==> src/rtl/seq_monitor.sv <==
// seq_monitor: tracks a 3-bit counter against an expected sequence, counting full cycles and mismatches.
// Optional SEQ_MONITOR_STALL_EN: a repeat of the previously matched entry while locked is a stall, not an error.
module seq_monitor #(
    parameter int          LEN = 8,
    parameter logic [23:0] SEQ = 24'h97E4C8
) (
    input  logic       C,
    input  logic       nR,
    input  logic [2:0] Q,
    input  logic       EN,
    input  logic       CLR,
    output logic       LOCK,
    output logic       ERR,
    output logic       WRAP,
    output logic [2:0] IDX,
    output logic [7:0] CYC,
    output logic [7:0] ERRS
);
    if (LEN < 2 || LEN > 8) begin : g_bad_len
        $error("seq_monitor: LEN must be in 2..8");
    end

    typedef enum logic [1:0] {SEARCH, LOCKED, FAULT} state_t;

    localparam logic [2:0] LAST = 3'(LEN - 1);

    function automatic logic [2:0] ent(input logic [2:0] i);
        return SEQ[3*i +: 3];
    endfunction

    state_t     state, state_nx;
    logic [2:0] idx_nx;
    logic       err_nx, wrap_nx, hit, stall;

    assign hit = Q == ent(IDX);
`ifdef SEQ_MONITOR_STALL_EN
    assign stall = Q == ent(IDX == 3'd0 ? LAST : IDX - 3'd1);
`else
    assign stall = 1'b0;
`endif

    always_ff @(posedge C or negedge nR) begin
        if (!nR) begin
            state <= SEARCH;
            IDX   <= '0;
            ERR   <= 1'b0;
            WRAP  <= 1'b0;
            CYC   <= '0;
            ERRS  <= '0;
        end else begin
            state <= state_nx;
            IDX   <= idx_nx;
            ERR   <= err_nx;
            WRAP  <= wrap_nx;
            CYC   <= CLR ? 8'd0 : (wrap_nx && CYC != 8'hFF) ? CYC + 8'd1 : CYC;
            ERRS  <= CLR ? 8'd0 : (err_nx && ERRS != 8'hFF) ? ERRS + 8'd1 : ERRS;
        end
    end

    always_comb begin
        state_nx = state;
        idx_nx   = IDX;
        err_nx   = 1'b0;
        wrap_nx  = 1'b0;
        if (EN) begin
            case (state)
                LOCKED: begin
                    if (hit) begin
                        idx_nx  = IDX == LAST ? 3'd0 : IDX + 3'd1;
                        wrap_nx = IDX == LAST;
                    end else if (!stall) begin
                        state_nx = FAULT;
                        idx_nx   = 3'd0;
                        err_nx   = 1'b1;
                    end
                end
                default: begin
                    if (Q == ent(3'd0)) begin
                        state_nx = LOCKED;
                        idx_nx   = 3'd1;
                    end
                end
            endcase
        end
    end

    always_comb begin
        LOCK = state == LOCKED;
    end
endmodule

==> config.mk <==
export PLATFORM = ihp-sg13g2
export DESIGN_NAME = seq_monitor
export DESIGN_NICKNAME = d
export VERILOG_FILES = /design/src/rtl/seq_monitor.sv
export SDC_FILE = /design/constraint.sdc
export NUM_CORES = 1
export LEC_CHECK = 0
export BUFFER_PORTS_ARGS = -buffer_cell sg13g2_buf_2
export CAP_MARGIN = 30
export CORE_MARGIN = 22
export CORE_UTILIZATION = 40
export CTS_BUF_LIST = sg13g2_buf_4
export DETAILED_ROUTE_END_ITERATION = 10
export PLACE_DENSITY = 0.65
export SETUP_SLACK_MARGIN = 0.02
export SLEW_MARGIN = 0
export SYNTH_ARGS = -nofsm -noshare
export SYNTH_HDL_FRONTEND = slang
export SYNTH_SLANG_ARGS = --single-unit
==> constraint.sdc <==
create_clock -name C -period 1.4 [get_ports C]
set_input_delay 0.07 -clock C [delete_from_list [all_inputs] [get_ports C]]
set_output_delay 0.07 -clock C [all_outputs]
set_load 0.05 [all_outputs]
==> run metrics, run 1 <==
Core ar. 5410 sq um; Max Cap Viol 0; CTS tree built; CTS Buffer Depth 2; CP endpoint kind flop; status complete, no violations; CP Data Arrival Time 1.31 ns; fin util 49.7%; period utilisation layout 88.0%; fraction of layout cells with a size suffix above 1 20.7%; clock group share of total power 16.1%; gr usage total 4.33%; P_int 1250 uW; Metal2 Resource Use GR 11.0%; Setup crit start kind flop; Syn. warnings 1; min-delay worst type in2reg; Metal4 usage 0%; number of port buffers 28; Fin. Hold Viols 0; Final Instance Area 2690 sq um; synth unique cells 29; Post-Synthesis Cells 141; grt total ovfl 0; Final min period 1.23 ns; Reg-to-Reg End CYC[3]$_DFFE_PN0P_; Rows 19; syn_area_per_cell 16.3 sq um; internal reg-to-reg setup slack 0.17 ns; worst slack, placed 0.136 ns; DRT iter0 DRCs 91; setup TNS 0 ns; vias per std cell 6.22; largest net degree at the start of global routing 9; sw power 429 uW; RR Startpoint IDX[2]$_DFFE_PN0P_; hpwl dp 3440 microns; CP Max Fanout 8; Fill cells 311; Final Wtd Congestion 0.497; reg2reg path depth 6; sequential power share 61.6%; clock-pin slew on the worst setup and hold paths 0.04 ns; critical path class reg2reg; Synth Cell Area 2300 sq um; Setup WS post-layout 0.167 ns; Peak VDD IR 5.35 mV; DRC Markers 0; FMAX 0.811 GHz; Final Power 1680 uW; vias in the first global route 1,162; GRT Max-Usage Layer Metal2; RSZ-0062 raised after global routing false; setup bufs post-CTS 0; measured slew at the worst slew-check pin 0.282 ns; tapcell count 0; CTS root buffer buf_4; Hold EP ERRS[1]$_DFFE_PN0P_; pins over their fanout limit 0; max-slew violation count 0; chip height 120 microns; Synthesized Nets 148; Nets 192; WL/cell 23.9 microns; Reg area 1130 sq um; first-pass GRT wire length 6880 microns; Min-Delay Path Depth 2; CP required 1.47 ns; GR Layer Usage Metal3 6.85%; hold buffer count at cts 0; htree depth 2; Die X 120 microns; switching share of power 25.6%; FF+latch count, synth 23; sequential area share after synthesis 48.9%; IO Pins 29; DP Area 2590 sq um; # clock sinks 23; Vias 1,145; pwr/cell area 623 nW/um^2; worst-skew pair later-pin latency 0.19 ns; P_leak 0.184 uW; Slew HR 88.8%; setup violators final 0; initial antenna violation count 0; die footprint 14,400 sq um; Post-DRT Antenna Nets 0; Primary FF master, synth dfrbpq_1; Worst Min Path Start CLR; multi-input logic area 1060 sq um; Area growth, synth to finish 16.9%; number of CTS-inserted buffers 5; Clock Skew 0.00256 ns; ANT cells 0; DR pass1 iterations 4; Initial Util 42.5%; Post-Route WL 4400 microns; Gate power share 22.3%; Post-CTS Resized 0
cell usage after synthesis, types with 2 or more instances:
| library cell | instances | area (sq um) |
|---|---|---|
| dfrbpq_1 | 23 | 1130 |
| nor2_1 | 5 | 36.3 |
| nor3_1 | 4 | 36.3 |
| nand2b_1 | 2 | 18.1 |
| mux2_1 | 3 | 54.4 |
| a21oi_1 | 12 | 109 |
| buf_2 | 2 | 18.1 |
| and2_1 | 6 | 54.4 |
| and4_1 | 3 | 43.5 |
| buf_1 | 2 | 14.5 |
| o21ai_1 | 8 | 72.6 |
| nand3_1 | 12 | 109 |
| and3_1 | 4 | 50.8 |
| nand4_1 | 4 | 43.5 |
| inv_1 | 13 | 70.8 |
| nor2b_2 | 2 | 25.4 |
| nand3b_1 | 4 | 50.8 |
| a21o_1 | 6 | 76.2 |
| or3_1 | 4 | 50.8 |
| a221oi_1 | 3 | 43.5 |
| nand2_1 | 5 | 36.3 |
| a22oi_1 | 3 | 32.5 |
| nor2b_1 | 5 | 45.4 |
metal layers:
| layer | part of all wire, % | vias to the layer above | wire, microns |
|---|---|---|---|
| Metal2 | 56 | 523 | 2480 |
| Metal5 | 0 | - | 0 |
| Metal1 | - | 606 | - |
| Metal3 | 42 | 16 | 1860 |
| Metal4 | 1.3 | 0 | 56 |
cell usage in the layout (no fill, tap or decap):
cell / n
a21o_1: 6
a21oi_1: 12
a221oi_1: 3
a22oi_1: 3
and2_1: 6
and3_1: 4
and4_1: 3
buf_1: 12
buf_2: 30
buf_4: 5
dfrbpq_1: 23
inv_1: 14
mux2_1: 3
nand2_1: 5
nand2b_1: 2
nand3_1: 12
nand3b_1: 4
nand4_1: 4
nor2_1: 5
nor2b_1: 5
nor2b_2: 2
nor3_1: 4
nor3_2: 1
o21ai_1: 8
or2_1: 1
or3_1: 4
or4_1: 1
xnor2_1: 1
xor2_1: 1
critical path, stage by stage (launching register included):
cell      delay, ns
dfrbpq_1       0.23
buf_1          0.13
inv_1          0.05
nor3_2         0.23
nand2_1        0.16
nor3_1         0.13
mux2_1         0.18
registers in the layout, indices dropped and copies added (netlist names):
name and count:
IDX 3, state 2, CYC 8, ERR 1
ERRS 8, WRAP 1
through the flow:
stage	cells	hold slack [ns]
floorplan	141	0.167
global placement	175	0.229
detailed placement	175	0.236
CTS	181	0.0357
global route	184	0.0392
finish	184	0.0393
logic make-up (layout without fill, tap and decap cells):
logic type             count (synthesis)  after routing  share of synthesized area, %
multiplexers                           3              3                          2.36
buffers and inverters                 18             61                          5.12
flip-flops                            23             23                          48.9
AND/OR/NAND/NOR                       63             63                          27.8
XOR/XNOR                               2              2                          1.26
AO/OA/AOI/OAI                         32             32                          14.5
power groups by stage:
| stage | registers (uW) | logic, uW | clock network, uW |
|---|---|---|---|
| floorplan | 1110 | 197 | 0 |
| global placement | 1040 | 361 | 0 |
| detailed placement | 1040 | 366 | 0 |
| CTS | 1030 | 369 | 279 |
| global route | 1040 | 410 | 301 |
| finish | 1030 | 374 | 270 |
worst max path at each step:
stage                                     from  slack [ns]             endpoint  cells past startpoint
after floorplan             IDX[0]$_DFFE_PN0P_        0.16   CYC[6]$_DFFE_PN0P_                      6
after detailed placement    IDX[0]$_DFFE_PN0P_        0.14  ERRS[5]$_DFFE_PN0P_                      6
after global placement    state[1]$_DFFE_PN0P_        0.19   CYC[3]$_DFFE_PN0P_                      5
final                       IDX[2]$_DFFE_PN0P_        0.17   CYC[3]$_DFFE_PN0P_                      6
after global routing        IDX[2]$_DFFE_PN0P_        0.05   CYC[3]$_DFFE_PN0P_                      6
after CTS                   IDX[0]$_DFFE_PN0P_        0.12  ERRS[5]$_DFFE_PN0P_                      6
cell type report:
class	count	area share [%]
Timing Repair Buffer	42	13.3
Inverter	13	2.63
Clock inverter	1	0.202
Sequential cell	23	41.8
Clock buffer	5	2.70
Multi-Input combinational cell	100	39.3
(Power assumes the default switching activity.)
==> run 2: changes to the inputs <==
==> constraint.sdc (replaced) <==
create_clock -name C -period 1.6 [get_ports C]
set_input_delay 0.08 -clock C [delete_from_list [all_inputs] [get_ports C]]
set_output_delay 0.08 -clock C [all_outputs]
set_load 0.05 [all_outputs]
==> run 2 against run 1 <==
  * Register-to-register slack improved by 0.18 ns
  * Via count fell by 3.4%
  * Cell area fell by 0.94%
  * Die area did not move
  * Worst setup slack improved by 0.18 ns
==> run metrics, run 2 (synthesized netlist as in run 1, its figures left out) <==
internal reg-to-reg setup slack 0.35 ns; Setup crit start kind flop; measured slew at the worst slew-check pin 0.305 ns; most frequent cells in the layout buf_2 (28), dfrbpq_1 (23), inv_1 (14); critical path class reg2reg; Post-DRT Antenna Nets 0; fin cells 181; hpwl dp 3340 microns; Hold EP CYC[1]$_DFFE_PN0P_; status complete, no violations; Worst Min Path Start CLR; fraction of layout cells with a size suffix above 1 19.9%; Initial Util 42.5%; gr usage total 4.29%; period utilisation layout 78.3%; htree depth 2; CTS tree built; clock-pin slew on the worst setup and hold paths 0.05 ns; grt total ovfl 0; Slew HR 87.8%; DRC Markers 0; Die X 120 microns; largest net degree at the start of global routing 9; RR Startpoint IDX[0]$_DFFE_PN0P_; # clock sinks 23; initial antenna violation count 0; CP endpoint kind flop; CP Max Fanout 8; number of port buffers 28; pwr/cell area 547 nW/um^2; Rows 19; worst-skew pair later-pin latency 0.19 ns; DR pass1 iterations 4; Core ar. 5410 sq um; vias in the first global route 1,114; WL/cell 23.3 microns; setup violators final 0; fin util 49.3%; FMAX 0.799 GHz; dpl cells 175; ANT cells 0; Post-Route WL 4210 microns; DRT iter0 DRCs 72; Fin. Hold Viols 0; CTS root buffer buf_4; Min-Delay Path Depth 2; CP required 1.68 ns; pins over their fanout limit 0; IO Pins 29; number of CTS-inserted buffers 5; Max Cap Viol 0; Area growth, synth to finish 15.8%; Peak VDD IR 10.2 mV; Final min period 1.25 ns; Post-CTS Resized 0; P_leak 0.180 uW; die footprint 14,400 sq um; tapcell count 0; Final Wtd Congestion 0.493; Metal3 routed WL 1780 microns; Metal4 WL 34 microns; first-pass GRT wire length 6780 microns; max-slew violation count 0; hold buffer count at cts 0; wl on Metal2 2400 microns; min-delay worst type in2reg; setup bufs post-CTS 0; Clock Skew 0.00465 ns; Reg-to-Reg End ERRS[5]$_DFFE_PN0P_; Final Power 1460 uW; vias per std cell 6.11; CTS Buffer Depth 2; Nets 189; commonest non-fill, non-tap cell in the layout buf_2; RSZ-0062 raised after global routing false; CP Data Arrival Time 1.33 ns; setup TNS 0 ns; largest registers CYC: 8 flops, ERRS: 8 flops, IDX: 3 flops; reg2reg path depth 6; chip height 120 microns; Vias 1,106
==> run 2: changes by cell type in the layout (fill, tap and decap cells not counted), sizes merged <==
cell	previous run	this run
buf	47	44
==> run 2: worst max path at each step <==
stage / from / endpoint
5_1_grt: IDX[0]$_DFFE_PN0P_ / ERRS[5]$_DFFE_PN0P_
3_5_place_dp: IDX[0]$_DFFE_PN0P_ / ERRS[5]$_DFFE_PN0P_
4_1_cts: IDX[0]$_DFFE_PN0P_ / ERRS[5]$_DFFE_PN0P_
6_report: IDX[0]$_DFFE_PN0P_ / ERRS[5]$_DFFE_PN0P_
2_1_floorplan: IDX[0]$_DFFE_PN0P_ / CYC[6]$_DFFE_PN0P_
3_3_place_gp: IDX[0]$_DFFE_PN0P_ / ERRS[5]$_DFFE_PN0P_
==> run 2: power breakdown <==
part           internal [uW]  total (uW)  switching (uW)
Combinational            106         317             211
Clock                    117         240             123
Sequential               863         903            40.3
Total                   1090        1460             374
==> run 2: final cells by class <==
type	instances	area, sq um
fill	330	2750
multi-input combinational	100	1060
inverter	13	70.8
timing repair buffer	39	334
sequential	23	1130
clock inverter	1	5.44
clock buffer	5	72.6
==> run 2: critical path, stage by stage, from the launching register on <==
cell	delay, ns
dfrbpq_1	0.24
xor2_1	0.14
a21oi_1	0.06
a22oi_1	0.26
buf_1	0.18
nand3_1	0.10
mux2_1	0.15
==> run 2: per-layer routing <==
layer / global-route usage (%) / part of all wire [%] / vias to the layer above
Metal1: - / - / 598
Metal2: 11.2 / 57 / 488
Metal3: 6.55 / 42 / 20
Metal4: 0 / 0.81 / 0
Metal5: 0 / 0 / -
==> run 2: per-stage QoR <==
stage	hold slack [ns]	instance area, sq um	worst slack (ns)
finish	0.0407	2670	0.348
global placement	0.242	2590	0.410
CTS	0.0363	2670	0.336
detailed placement	0.243	2590	0.345
floorplan	0.177	2300	0.356
global route	0.0344	2670	0.240
==> run 3: changes to the inputs <==
--- a/config.mk
+++ b/config.mk
@@ -11,7 +11,7 @@
 export CORE_UTILIZATION = 40
 export CTS_BUF_LIST = sg13g2_buf_4
 export DETAILED_ROUTE_END_ITERATION = 10
-export PLACE_DENSITY = 0.65
+export PLACE_DENSITY = 0.67
 export SETUP_SLACK_MARGIN = 0.02
 export SLEW_MARGIN = 0
 export SYNTH_ARGS = -nofsm -noshare
==> constraint.sdc (replaced) <==
create_clock -name C -period 1 [get_ports C]
set_input_delay 0.05 -clock C [delete_from_list [all_inputs] [get_ports C]]
set_output_delay 0.05 -clock C [all_outputs]
set_load 0.05 [all_outputs]
==> run 3 against run 2 <==
  * The flow now finishes with violations (negative setup slack)
  * Clock power is 65% higher
  * Maximum frequency is 9.2% higher
  * First-iteration DRC count is 15% higher
  * Largest power group unchanged
==> run metrics, run 3 (synthesized netlist as in run 1, its figures left out) <==
status finished with violations; failing checks negative setup slack; clock-pin slew on the worst setup and hold paths 0.04 ns; Final Wtd Congestion 0.487; Setup WS post-layout -0.147 ns; pwr/cell area 799 nW/um^2; # clock sinks 23; Slew HR 90.7%; Final min period 1.15 ns; period utilisation layout 115%; CP Data Arrival Time 1.21 ns; Final Power 2530 uW; Peak VDD IR 4.46 mV; DRC Markers 0; measured slew at the worst slew-check pin 0.233 ns; die footprint 14,400 sq um; IO Pins 29; chip height 120 microns; commonest non-fill, non-tap cell in the layout buf_1; vias per std cell 5.90; setup violators final 23; most frequent cells in the layout buf_1 (45), buf_2 (39), inv_1 (16); Metal4 usage 0%; Die X 120 microns; CP max-delay cell dfrbpq_2; min-delay worst type in2reg; Metal2 Resource Use GR 13.8%; fraction of layout cells with a size suffix above 1 32.0%; grt total ovfl 0; CP required 1.06 ns; worst-skew pair later-pin latency 0.19 ns; Vias 1,362; vias in the first global route 1,379; CP Max Fanout 6; hpwl dp 3970 microns; GRT Max-Usage Layer Metal2; gr usage total 5.26%; fin cells 231; first-pass GRT wire length 8410 microns; Rows 19; Area growth, synth to finish 37.7%; WL/cell 22.0 microns; RSZ-0062 raised after global routing true; Fin. Hold Viols 0; largest net degree at the start of global routing 9; initial antenna violation count 0; CP endpoint kind flop; CTS Buffer Depth 2; number of port buffers 28; DR pass1 iterations 4; tapcell count 0; Clock Skew 0.00522 ns; GR Layer Usage Metal3 7.98%; Core ar. 5410 sq um; ANT cells 0; Max Cap Viol 0; Post-DRT Antenna Nets 0; FMAX 0.872 GHz; critical path class reg2reg; number of CTS-inserted buffers 5; CTS tree built; P_leak 0.155 uW; DRT iter0 DRCs 83; Post-Route WL 5070 microns; dpl cells 211; Nets 237; largest registers CYC: 8 flops, ERRS: 8 flops, IDX: 3 flops; Initial Util 42.5%; Setup crit start kind flop; pins over their fanout limit 0; hold buffer count at cts 0; htree depth 2; max-slew violation count 0; crit path cell chain xor2_1, and2_1, a22oi_1, buf_2, buf_1, or3_1, a21oi_1; CP peak stage delay 0.19 ns; CTS root buffer buf_4
run 3: changes by cell type in the layout (fill, tap and decap cells not counted), sizes merged:
cell	change
buf	+48
inv	+2
run 3: area by class of cell:
type / instances / area [sq um]
fillers: 305 / 2240
clock buffers: 5 / 72.6
flip-flops and latches: 23 / 1150
repair buffers: 87 / 751
clock inverters: 3 / 16.3
multi-input cells: 100 / 1100
inverters: 13 / 70.8
run 3: routing by layer:
| metal | share of wire (%) | routed length, microns |
|---|---|---|
| Metal2 | 54 | 2750 |
| Metal3 | 43 | 2180 |
| Metal4 | 2.7 | 138 |
| Metal5 | 0 | 0 |
run 3: path summary, 6_finish.rpt:
kind                                          from                   to  slack, ns  cells after the start
worst max-delay path            IDX[0]$_DFFE_PN0P_   CYC[2]$_DFFE_PN0P_      -0.15                      7
worst min-delay path                           CLR   CYC[1]$_DFFE_PN0P_       0.05                      2
worst max register to register  IDX[0]$_DFFE_PN0P_   CYC[2]$_DFFE_PN0P_      -0.15                      7
worst min register to register  IDX[1]$_DFFE_PN0P_   IDX[1]$_DFFE_PN0P_       0.36                      1
max in group asynchronous                       nR   IDX[1]$_DFFE_PN0P_       0.59                      2
min in group asynchronous                       nR  ERRS[1]$_DFFE_PN0P_       0.10                      1
run 3: stage by stage:
stage	instance area [sq um]	setup slack, ns	utilization, %	TNS [ns]	hold WS, ns
finish	3170	-0.147	58.6	-2.29	0.0484
global route	3170	-0.245	58.6	-4.08	0.0413
CTS	3140	-0.149	58.0	-1.70	0.0358
detailed placement	2920	-0.172	53.9	-1.64	0.239
global placement	2920	-0.182	53.9	-1.08	0.226
floorplan	2340	-0.103	-	-0.890	0.147
run 3: report_power, final:
group	internal, uW	switching (uW)
clock network	193	202
logic	282	428
registers	1390	36.3
run 3: repair_timing:
| action | 4_1_cts | 5_1_grt |
|---|---|---|
| setup endpoints to repair | 23 | 23 |
| pin swaps | 10 | 9 |
| gates cloned | 0 | 0 |
| setup buffers | 9 | 5 |
| gates resized for setup | 10 | 7 |
run 3: critical path: cells and delay by family, from the launching register on:
family                 cells  cell delay (ns)
AND/OR/NAND/NOR            2             0.26
AO/OA/AOI/OAI              2             0.22
buffers and inverters      2             0.22
flip-flops                 1             0.19
XOR/XNOR                   1             0.14
